`src/rtl/alu_result_misr.sv`:
```
// Compacts a stream of ALU results into a MISR signature and checks it against a golden value after NUM_SAMPLES captures.
// Latency: signature/count reflect a sample one cycle after its in_valid edge; done/pass register on the final-sample edge.
// Backpressure: none, every in_valid in CAPTURE is taken; optional idle timeout under `define MISR_TIMEOUT_EN.
module alu_result_misr #(
    parameter int               WIDTH       = 16,
    parameter logic [WIDTH-1:0] POLY        = WIDTH'(16'h1021),
    parameter logic [WIDTH-1:0] SEED        = WIDTH'(16'hFFFF),
    parameter int               NUM_SAMPLES = 20
`ifdef MISR_TIMEOUT_EN
    ,
    parameter int               TIMEOUT     = 64
`endif
) (
    input  logic                               clk,
    input  logic                               rst_n,
    input  logic                               start,
    input  logic                               in_valid,
    input  logic [WIDTH-1:0]                   in_data,
    input  logic [WIDTH-1:0]                   expected,
    output logic                               busy,
    output logic                               done,
    output logic                               pass,
    output logic [WIDTH-1:0]                   signature,
    output logic [$clog2(NUM_SAMPLES+1)-1:0]   count,
    output logic                               timeout
);

    localparam int CW = $clog2(NUM_SAMPLES + 1);

    typedef enum logic [1:0] {
        S_IDLE    = 2'd0,
        S_CAPTURE = 2'd1,
        S_DONE    = 2'd2
    } state_t;

    state_t           state_q, state_n;
    logic [WIDTH-1:0] sig_q, sig_n, nxt;
    logic [CW-1:0]    cnt_q, cnt_n;
    logic             done_q, done_n;
    logic             pass_q, pass_n;

`ifdef MISR_TIMEOUT_EN
    localparam int IW = $clog2(TIMEOUT + 1);
    logic [IW-1:0]    idle_q, idle_n;
    logic             tmo_q, tmo_n;
`endif

    assign nxt = {sig_q[WIDTH-2:0], 1'b0} ^ (sig_q[WIDTH-1] ? POLY : '0) ^ in_data;

    always_comb begin
        state_n = state_q;
        sig_n   = sig_q;
        cnt_n   = cnt_q;
        done_n  = done_q;
        pass_n  = pass_q;
`ifdef MISR_TIMEOUT_EN
        idle_n  = idle_q;
        tmo_n   = tmo_q;
`endif
        case (state_q)
            S_IDLE, S_DONE: begin
                if (start) begin
                    state_n = S_CAPTURE;
                    sig_n   = SEED;
                    cnt_n   = '0;
                    done_n  = 1'b0;
                    pass_n  = 1'b0;
`ifdef MISR_TIMEOUT_EN
                    idle_n  = '0;
                    tmo_n   = 1'b0;
`endif
                end
            end
            S_CAPTURE: begin
                // start wins over a same-cycle sample: the run restarts cleanly
                if (start) begin
                    sig_n = SEED;
                    cnt_n = '0;
`ifdef MISR_TIMEOUT_EN
                    idle_n = '0;
`endif
                end else if (in_valid) begin
                    sig_n = nxt;
                    cnt_n = cnt_q + 1'b1;
`ifdef MISR_TIMEOUT_EN
                    idle_n = '0;
`endif
                    if (cnt_q == CW'(NUM_SAMPLES - 1)) begin
                        state_n = S_DONE;
                        done_n  = 1'b1;
                        pass_n  = (nxt == expected);
                    end
                end
`ifdef MISR_TIMEOUT_EN
                else if (idle_q == IW'(TIMEOUT - 1)) begin
                    state_n = S_DONE;
                    done_n  = 1'b1;
                    pass_n  = 1'b0;
                    tmo_n   = 1'b1;
                end else begin
                    idle_n = idle_q + 1'b1;
                end
`endif
            end
            default: state_n = S_IDLE;
        endcase
    end

    always_ff @(posedge clk or negedge rst_n) begin
        if (!rst_n) begin
            state_q <= S_IDLE;
            sig_q   <= SEED;
            cnt_q   <= '0;
            done_q  <= 1'b0;
            pass_q  <= 1'b0;
`ifdef MISR_TIMEOUT_EN
            idle_q  <= '0;
            tmo_q   <= 1'b0;
`endif
        end else begin
            state_q <= state_n;
            sig_q   <= sig_n;
            cnt_q   <= cnt_n;
            done_q  <= done_n;
            pass_q  <= pass_n;
`ifdef MISR_TIMEOUT_EN
            idle_q  <= idle_n;
            tmo_q   <= tmo_n;
`endif
        end
    end

    assign busy      = (state_q == S_CAPTURE);
    assign done      = done_q;
    assign pass      = pass_q;
    assign signature = sig_q;
    assign count     = cnt_q;
`ifdef MISR_TIMEOUT_EN
    assign timeout   = tmo_q;
`else
    assign timeout   = 1'b0;
`endif

endmodule

```
`config.mk`:
```
export PLATFORM = asap7
export DESIGN_NAME = alu_result_misr
export DESIGN_NICKNAME = d
export VERILOG_FILES = /design/src/rtl/alu_result_misr.sv
export SDC_FILE = /design/constraint.sdc
export NUM_CORES = 1
export LEC_CHECK = 0
export BUFFER_PORTS_ARGS = -buffer_cell BUFx2_ASAP7_75t_R
export CORE_MARGIN = 1.5
export CORE_UTILIZATION = 35
export CORNER = WC
export CTS_BUF_LIST = BUFx8_ASAP7_75t_R BUFx16f_ASAP7_75t_R
export DETAILED_ROUTE_END_ITERATION = 16
export PLACE_DENSITY = 0.58
export SYNTH_ARGS = -nofsm -noshare
export SYNTH_HDL_FRONTEND = slang
export SYNTH_SLANG_ARGS = --single-unit
```
`constraint.sdc`:
```
# times in ps, capacitances in fF
create_clock -name clk -period 465 [get_ports clk]
set_input_delay 46.5 -clock clk [delete_from_list [all_inputs] [get_ports clk]]
set_output_delay 46.5 -clock clk [all_outputs]
set_load 1 [all_outputs]
```
`asap7_excerpts/config.mk`:
```
# Excerpt of asap7/config.mk
# The design's config.mk overrides what is set with ?=.
export DONT_USE_CELLS          = *x1p*_ASAP7* *xp*_ASAP7*
export DONT_USE_CELLS          += SDF* ICG*
export IO_PLACER_H             ?= M4
export IO_PLACER_V             ?= M5
export PLACE_DENSITY ?= 0.60
export MIN_ROUTING_LAYER       ?= M2
export MIN_CLK_ROUTING_LAYER   ?= M4
export MAX_ROUTING_LAYER       ?= M7
```
`asap7_excerpts/tech.lef`:
```
# Excerpt of asap7/lef/asap7_tech_1x_201209.lef
LAYER M2
  TYPE ROUTING ;
  DIRECTION HORIZONTAL ;
  WIDTH 0.018 ;
  PITCH 0.045 0.036 ;
END M2
LAYER M3
  TYPE ROUTING ;
  DIRECTION VERTICAL ;
  PITCH 0.036 ;
  WIDTH 0.018 ;
END M3
LAYER M4
  TYPE ROUTING ;
  DIRECTION HORIZONTAL ;
  PITCH 0.048 ;
  WIDTH 0.024 ;
END M4
LAYER M5
  TYPE ROUTING ;
  DIRECTION VERTICAL ;
  PITCH 0.048 ;
  WIDTH 0.024 ;
END M5
LAYER M6
  TYPE ROUTING ;
  DIRECTION HORIZONTAL ;
  PITCH 0.064 ;
  WIDTH 0.032 ;
END M6
LAYER M7
  TYPE ROUTING ;
  DIRECTION VERTICAL ;
  PITCH 0.064 ;
  WIDTH 0.032 ;
  TYPE ROUTING ;
  DIRECTION VERTICAL ;
END M7
# Excerpt of asap7/lef/asap7sc7p5t_28_R_1x_220121a.lef
SITE asap7sc7p5t
  CLASS CORE ;
  SIZE 0.054 BY 0.270 ;
END asap7sc7p5t
```
`asap7_excerpts/setRC.tcl`:
```
# Excerpt of asap7/setRC.tcl
# kohm/um and fF/um, for estimates until the routed wires are extracted.
set_layer_rc -layer M2 -resistance 4.62311E-02 -capacitance 1.84542E-01
set_layer_rc -layer M3 -resistance 3.63251E-02 -capacitance 1.53955E-01
set_layer_rc -layer M4 -resistance 2.03083E-02 -capacitance 1.89434E-01
set_layer_rc -layer M5 -resistance 1.93005E-02 -capacitance 1.71593E-01
set_layer_rc -layer M6 -resistance 1.18619E-02 -capacitance 1.76146E-01
set_layer_rc -layer M7 -resistance 1.25311E-02 -capacitance 1.47030E-01
set_wire_rc -signal -resistance 3.23151E-02 -capacitance 1.73323E-01
set_wire_rc -clock -resistance 5.13971E-02 -capacitance 1.44549E-01
```
`asap7_excerpts/cells.lib`:
```
/* Excerpt of the cell library that the flow read, with its values unchanged. Cells: for some kinds
   of gate, the type with the most instances after synthesis. Some cells of the worst setup path
   after layout are included. Some of that path's arcs have their delay table, with only the index
   points near the path's slews and loads. Of an arc's conditions, only those that set its delay on
   the path are kept. Further tables are examples, with their first few index points only. Units and
   nominal conditions, the same in each file, are given once. Other cells, attributes and tables are
   omitted. */
/* asap7/lib/NLDM/asap7sc7p5t_AO_RVT_SS_nldm_211120.lib.gz */
library (asap7sc7p5t_AO_RVT_SS_nldm_211120) {
  delay_model : table_lookup;
  capacitive_load_unit (1,ff);
  leakage_power_unit : "1pW";
  time_unit : "1ps";
  voltage_unit : "1V";
  input_threshold_pct_fall : 50;
  input_threshold_pct_rise : 50;
  nom_temperature : 100;
  nom_voltage : 0.63;
  output_threshold_pct_fall : 50;
  output_threshold_pct_rise : 50;
  slew_lower_threshold_pct_fall : 10;
  slew_lower_threshold_pct_rise : 10;
  slew_upper_threshold_pct_fall : 90;
  slew_upper_threshold_pct_rise : 90;
  operating_conditions (PVT_0P63V_100C) {
    process : 1;
    temperature : 100;
    voltage : 0.63;
  }
  lu_table_template (delay_template_7x7_x1) {
    variable_1 : input_net_transition;
    variable_2 : total_output_net_capacitance;
  }
  cell (AO21x1_ASAP7_75t_R) {
    area : 0.08748;
    leakage_power () {
      value : 1595.57;
    }
    pin (Y) {
      direction : output;
      function : "(A1 * A2) + (B)";
    }
    pin (A1) {
      direction : input;
      capacitance : 0.514506;
    }
    pin (A2) {
      direction : input;
      capacitance : 0.528252;
    }
    pin (B) {
      direction : input;
      capacitance : 0.529141;
    }
  }
  cell (AO21x2_ASAP7_75t_R) {
    area : 0.10206;
    pin (Y) {
      direction : output;
      function : "(A1 * A2) + (B)";
      timing () {
        related_pin : "A2";
        timing_sense : positive_unate;
        timing_type : combinational;
        cell_rise (delay_template_7x7_x1) {
          index_1 ("20, 40, 80");
          index_2 ("1.44, 2.88");
          values ( \
            "34.1196, 39.844", \
            "40.4318, 46.1308", \
            "50.1129, 56.0026" \
          );
        }
      }
    }
    pin (A1) {
      direction : input;
      capacitance : 0.514953;
    }
    pin (A2) {
      direction : input;
      capacitance : 0.529686;
    }
    pin (B) {
      direction : input;
      capacitance : 0.530288;
    }
  }
}
/* asap7/lib/NLDM/asap7sc7p5t_INVBUF_RVT_SS_nldm_220122.lib.gz */
library (asap7sc7p5t_INVBUF_RVT_SS_nldm_211120) {
  cell (INVx1_ASAP7_75t_R) {
    area : 0.04374;
    leakage_power () {
      value : 707.158;
    }
    pin (Y) {
      direction : output;
      function : "!A";
    }
    pin (A) {
      direction : input;
      capacitance : 0.578766;
    }
  }
}
/* asap7/lib/NLDM/asap7sc7p5t_SEQ_RVT_SS_nldm_220123.lib */
library (asap7sc7p5t_SEQ_RVT_SS_nldm_220123) {
  lu_table_template (delay_template_7x7) {
    variable_1 : input_net_transition;
    variable_2 : total_output_net_capacitance;
  }
  power_lut_template (passive_power_template_7x1) {
    variable_1 : input_transition_time;
  }
  cell (DFFASRHQNx1_ASAP7_75t_R) {
    area : 0.37908;
    leakage_power () {
      value : 4004.39;
    }
    pin (QN) {
      direction : output;
      function : "IQN";
      timing () {
        related_pin : "CLK";
        timing_sense : non_unate;
        timing_type : rising_edge;
        cell_fall (delay_template_7x7) {
          index_1 ("10, 20, 40");
          index_2 ("2.88, 5.76, 11.52");
          values ( \
            "105.75, 126.286, 158.988", \
            "109.433, 129.978, 162.66", \
            "116.347, 136.878, 169.595" \
          );
        }
      }
    }
    pin (CLK) {
      direction : input;
      capacitance : 0.433982;
      internal_power () {
        when : "(!D * !RESETN * !SETN * !QN)";
        rise_power (passive_power_template_7x1) {
          index_1 ("5, 10, 20");
          values ( \
            "0.212268, 0.210696, 0.208206" \
          );
        }
      }
    }
    pin (D) {
      direction : input;
      capacitance : 0.527811;
    }
    pin (RESETN) {
      direction : input;
      capacitance : 0.704025;
    }
    pin (SETN) {
      direction : input;
      capacitance : 1.02641;
    }
    ff (IQN,IQNN) {
      clear : "!SETN";
      clocked_on : "CLK";
      next_state : "!D";
      preset : "!RESETN";
    }
  }
}
/* asap7/lib/NLDM/asap7sc7p5t_SIMPLE_RVT_SS_nldm_211120.lib.gz */
library (asap7sc7p5t_SIMPLE_RVT_SS_nldm_211120) {
  lu_table_template (delay_template_7x7_x1) {
    variable_1 : input_net_transition;
    variable_2 : total_output_net_capacitance;
  }
  cell (AND4x1_ASAP7_75t_R) {
    area : 0.10206;
    pin (Y) {
      direction : output;
      function : "(A * B * C * D)";
      timing () {
        related_pin : "D";
        timing_sense : positive_unate;
        timing_type : combinational;
        cell_rise (delay_template_7x7_x1) {
          index_1 ("5, 10, 20");
          index_2 ("0.72, 1.44");
          values ( \
            "43.3914, 49.9069", \
            "44.5257, 51.027", \
            "46.4281, 52.9465" \
          );
        }
      }
    }
    pin (A) {
      direction : input;
      capacitance : 0.553061;
    }
    pin (B) {
      direction : input;
      capacitance : 0.510941;
    }
    pin (C) {
      direction : input;
      capacitance : 0.507309;
    }
    pin (D) {
      direction : input;
      capacitance : 0.526481;
    }
  }
  cell (XNOR2x2_ASAP7_75t_R) {
    area : 0.16038;
    leakage_power () {
      value : 3279.96;
    }
    pin (Y) {
      direction : output;
      function : "(A * B) + (!A * !B)";
      timing () {
        related_pin : "A";
        timing_sense : negative_unate;
        timing_type : combinational;
        when : "!B";
        cell_rise (delay_template_7x7_x1) {
          index_1 ("40, 80, 160, 320");
          index_2 ("1.44, 2.88");
          values ( \
            "51.9142, 57.16", \
            "58.4976, 63.6819", \
            "66.9093, 72.1929", \
            "77.7018, 83.0555" \
          );
        }
      }
      timing () {
        related_pin : "B";
        timing_sense : negative_unate;
        timing_type : combinational;
        when : "!A";
        cell_fall (delay_template_7x7_x1) {
          index_1 ("5, 10, 20, 40");
          index_2 ("1.44, 2.88, 5.76");
          values ( \
            "51.3078, 56.915, 65.9731", \
            "52.9318, 58.5412, 67.5719", \
            "55.9515, 61.5495, 70.5937", \
            "61.3654, 66.9726, 76.0082" \
          );
        }
      }
    }
    pin (A) {
      direction : input;
      capacitance : 0.902191;
    }
    pin (B) {
      direction : input;
      capacitance : 0.858791;
    }
  }
  cell (XOR2x2_ASAP7_75t_R) {
    area : 0.16038;
    pin (Y) {
      direction : output;
      function : "(A * !B) + (!A * B)";
      timing () {
        related_pin : "B";
        timing_sense : negative_unate;
        timing_type : combinational;
        when : "A";
        cell_rise (delay_template_7x7_x1) {
          index_1 ("20, 40");
          index_2 ("1.44, 2.88");
          values ( \
            "53.2917, 59.2748", \
            "59.9333, 65.8999" \
          );
        }
      }
    }
    pin (A) {
      direction : input;
      capacitance : 0.847255;
    }
    pin (B) {
      direction : input;
      capacitance : 0.901156;
    }
  }
}
```
### The excerpt's cells in the synthesized netlist

Instances and area:

| library cell | number | area of all instances (sq um) |
|---|---|---|
| INVx1 | 28 | 1.225 |
| DFFASRHQNx1 | 25 | 9.477 |
| XNOR2x2 | 25 | 4.010 |
| AO21x1 | 14 | 1.225 |
| XOR2x2 | 7 | 1.123 |
| AND4x1 | 5 | 0.510 |
| AO21x2 | 1 | 0.102 |
| other types (23) | 54 | 5.919 |
| all cells | 159 | 23.590 |

### Slew, load and delay along the final worst setup path

With extracted wires. A load is pins plus wire; the timer also models wire resistance, so a delay can differ from the table's value at that load.

| start of the path | value |
|---|---|
| path type | register to register |
| clock arrival at the launching flip-flop | 65.0 ps |

Arcs:

| library cell | timing arc | edge in and out | wire delay to the input (ps) | slew at the input (ps) | fanout | output load (fF) | cell delay (ps) |
|---|---|---|---|---|---|---|---|
| DFFASRHQNx1 | CLK to QN | rise to fall | 0.0 | 25.7 | 4 | 4.83 | 125.1 |
| XNOR2x2 | A to Y | fall to rise | 0.3 | 82.4 | 1 | 0.92 | 56.9 |
| XNOR2x2 | B to Y | rise to fall | 0.1 | 17.9 | 2 | 2.23 | 58.3 |
| XOR2x2 | B to Y | fall to rise | 0.1 | 23.0 | 1 | 0.70 | 51.2 |
| AND4x1 | D to Y | rise to rise | 0.1 | 14.7 | 1 | 0.82 | 46.3 |
| AO21x2 | A2 to Y | rise to rise | 0.1 | 24.0 | 1 | 0.68 | 32.4 |

| at the end point | value |
|---|---|
| arrival | 435.9 ps |
| required time | 504.3 ps |
| path slack | 68.4 ps |

==> results.py <==
metrics = {
    "drt": {
        "vias_per_cell": 5.578,
        "first_pass_iters": 2,
        "dr.first_iter.drc_count": 44,
        "wire_per_inst_um": 1.764,
        "drc": 0,
        "vias": 1679,
        "ant_nets": 0,
        "routed_wl_um": 531,
    },
    "critical_path": {
        "required_ps": 504,
        "critPathArrivalTime_ps": 436,
        "critical-path-slowest-cell": "DFFASRHQNx1",
        "cp_max_fo": 4,
        "reg2reg_slack_ps": 68,
        "endpoint_kind": "flop",
        "r2r_cells": 5,
        "path_cells": "XNOR2x2 -> XNOR2x2 -> XOR2x2 -> AND4x1 -> AO21x2",
        "worst-setup-path-type": "flop to flop",
        "crit_family": "XOR/XNOR gates",
        "slowest_delay_ps": 125,
        "rr_startpoint": "signature[15]",
        "r2r-end": "pass",
        "crit_path_start_kind": "flop",
        "path_buf_inv": 0,
        "cp_common_cell": "XNOR2x2",
    },
    "yosys": {
        "syn-cell-area_um2": 23.59,
        "synth.most_common_cell": "INVx1",
        "synth_cells": 159,
        "yosys_warnings": 1,
        "synth.avg_cell_area_um2": 0.1484,
        "yosys-top-cells-area": "DFFASRHQNx1 (40%), XNOR2x2 (17%), OA21x2 (5.6%)",
        "synthArstFlopShare_pct": 100.0,
        "synth-main-ff-cell": "DFFASRHQNx1",
        "synth_commonest_cells": "INVx1 (28), DFFASRHQNx1 (25), XNOR2x2 (25)",
        "seq_area_frac_synth_pct": 40.17,
        "synth_top_cell_by_area": "DFFASRHQNx1",
        "ys_ff_latch": 25,
        "synth_cell_type_count": 30,
        "synth_top_area_share_pct": 40.17,
    },
    "timing": {
        "fin_skew_ps": 2.720,
        "max_freq_mhz": 2522,
        "worst_slack_ps": 68.44,
        "period_minus_slack_ps": 396.6,
        "rsz0062_at_grt": "false",
        "fin_crit_sh_pct": 85.28,
        "setup_viol": 0,
        "max_slew.worst_pin.slew_ps": 208.5,
        "hold_viol": 0,
        "fin_setup_tns_ps": 0,
        "hold_ws_ps": 11.57,
        "slew_headroom_pct": 34.85,
        "slew_violations": 0,
    },
    "power_and_ir_drop": {
        "powerDensity_nw_per_um2": 4932,
        "ir_drop_uv": 1253,
        "power_mw": 0.1522,
        "leakagePower_nw": 305.8,
    },
    "floorplan": {
        "num_io_pins": 61,
        "die_width_um": 11.21,
        "core-area_um2": 63.85,
        "start_util_pct": 36.95,
        "die_h_um": 11.21,
        "design.die.area_um2": 125.6,
        "row_count": 29,
    },
    "placement": {
        "globalplace.congestion": 0.5123,
        "pre_cts_ws_ps": 67.77,
        "dp_hpwl_um": 437.5,
        "numPortBuffers": 59,
    },
    "job": {
        "drv_cap": 0,
    },
    "finish": {
        "drive_gt1_share_pct": 50.62,
        "fillers": 353,
        "syn2layout_area_growth_pct": 30.78,
        "final_util_pct": 48.32,
        "regArea_um2": 9.477,
        "multi_input_area_um2": 12.16,
        "nets": 280,
        "diodes": 0,
    },
    "run_status": {
        "status": "completed",
    },
    "clock_network": {
        "htreeDepth": 1,
        "ctsHoldBuffers": 0,
        "post-cts-setup-buffer-count": 0,
        "clock_sinks": 25,
        "cts.repair.resized": 0,
        "clock_latency_ps": 65,
        "clk_pin_slew_ps": 26,
        "cts_tree": "done",
        "cts.path.max_buffers": 2,
        "cts_made_buffers": 3,
        "root_buffer": "BUFx8",
    },
    "global_route": {
        "grtUsageTotal_pct": 5.242,
        "grt_max_degree": 26,
        "grt.overflow.total": 0,
        "grt_pass1_vias": 1621,
        "grt_pass1_wl_um": 827,
    },
    "worst_hold_path": {
        "hold_path.class": "input port to async pin",
    },
}
stage by stage:
step           instances  instance area (um2)
3_3_place_gp         297                30.27
3_5_place_dp         297                30.27
6_report             301                30.85
4_1_cts              301                30.85
5_1_grt              301                30.85
2_1_floorplan        183                24.64
power by group:
group / total (mW) / switching, mW / internal (mW)
logic: 0.0608 / 0.0251 / 0.0355
registers: 0.0579 / 0.00710 / 0.0508
clock network: 0.0334 / 0.0157 / 0.0177
total: 0.152 / 0.0479 / 0.104
area by class of cell:
class | instances | share of cell area [%]
tap | 58 | 5.482
tie | 26 | 3.686
clock buffer | 3 | 1.701
inverter | 29 | 4.159
sequential | 25 | 30.72
clock inverter | 1 | 0.1890
timing repair buffer | 62 | 14.65
multi-input combinational | 97 | 39.41
cells in the final DEF, fill, tap and decap left out:
master        n
TIELOx1       1
INVx2         2
AOI22x1       6
AO21x1       14
OAI22x1       1
AND5x2        1
OR5x1         1
AND2x2        4
AO32x2        1
BUFx2        62
XOR2x1        1
DFFASRHQNx1  25
TIEHIx1      25
XOR2x2        7
OR3x1         2
OA222x2       1
NAND2x1       3
OAI21x1       1
NOR2x1        2
AOI211x1      1
AO21x2        1
OA21x2       13
AND4x1        5
XNOR2x2      25
AND3x1        3
BUFx8         3
AND5x1        1
NAND2x2       1
INVx1        28
OR2x2         2
worst register-to-register path, stage delays in order, from the launching register on:
cell and delay [ps]:
DFFASRHQNx1 125, XNOR2x2 57, XNOR2x2 58, XOR2x2 51, AND4x1 46, AO21x2 33
worst max path at each step:
stage                        startpoint          to  slack [ps]  depth (start not counted)
after floorplan            signature[5]        pass          88                          5
after global placement    signature[15]        pass          67                          5
after detailed placement  signature[15]        pass          68                          5
after CTS                 signature[15]        pass          65                          5
after global routing         state_q[0]  state_q[1]          56                          5
final                     signature[15]        pass          68                          5
logic make-up after synthesis:
group / synth area share (%)
AO/OA/AOI/OAI: 18.11
AND/OR/NAND/NOR: 10.94
other: 0.3708
XOR/XNOR: 22.50
flip-flops: 40.17
buffers and inverters: 7.911
flip-flops by register name, summed over array words and instances (netlist names):
| register | cells |
|---|---|
| signature | 16 |
| count | 5 |
| state_q | 2 |
| done | 1 |
| pass | 1 |
metal layers:
metal  routed length, um  share of wire (%)  track usage [%]
M2                   237                 45            12.39
M3                   222                 42            9.224
M4                    43                8.1            2.150
M5                    27                5.1            2.021
M6                     0                  0                0
M7                     0                  0                0
Power figures use the tool's default switching activity.
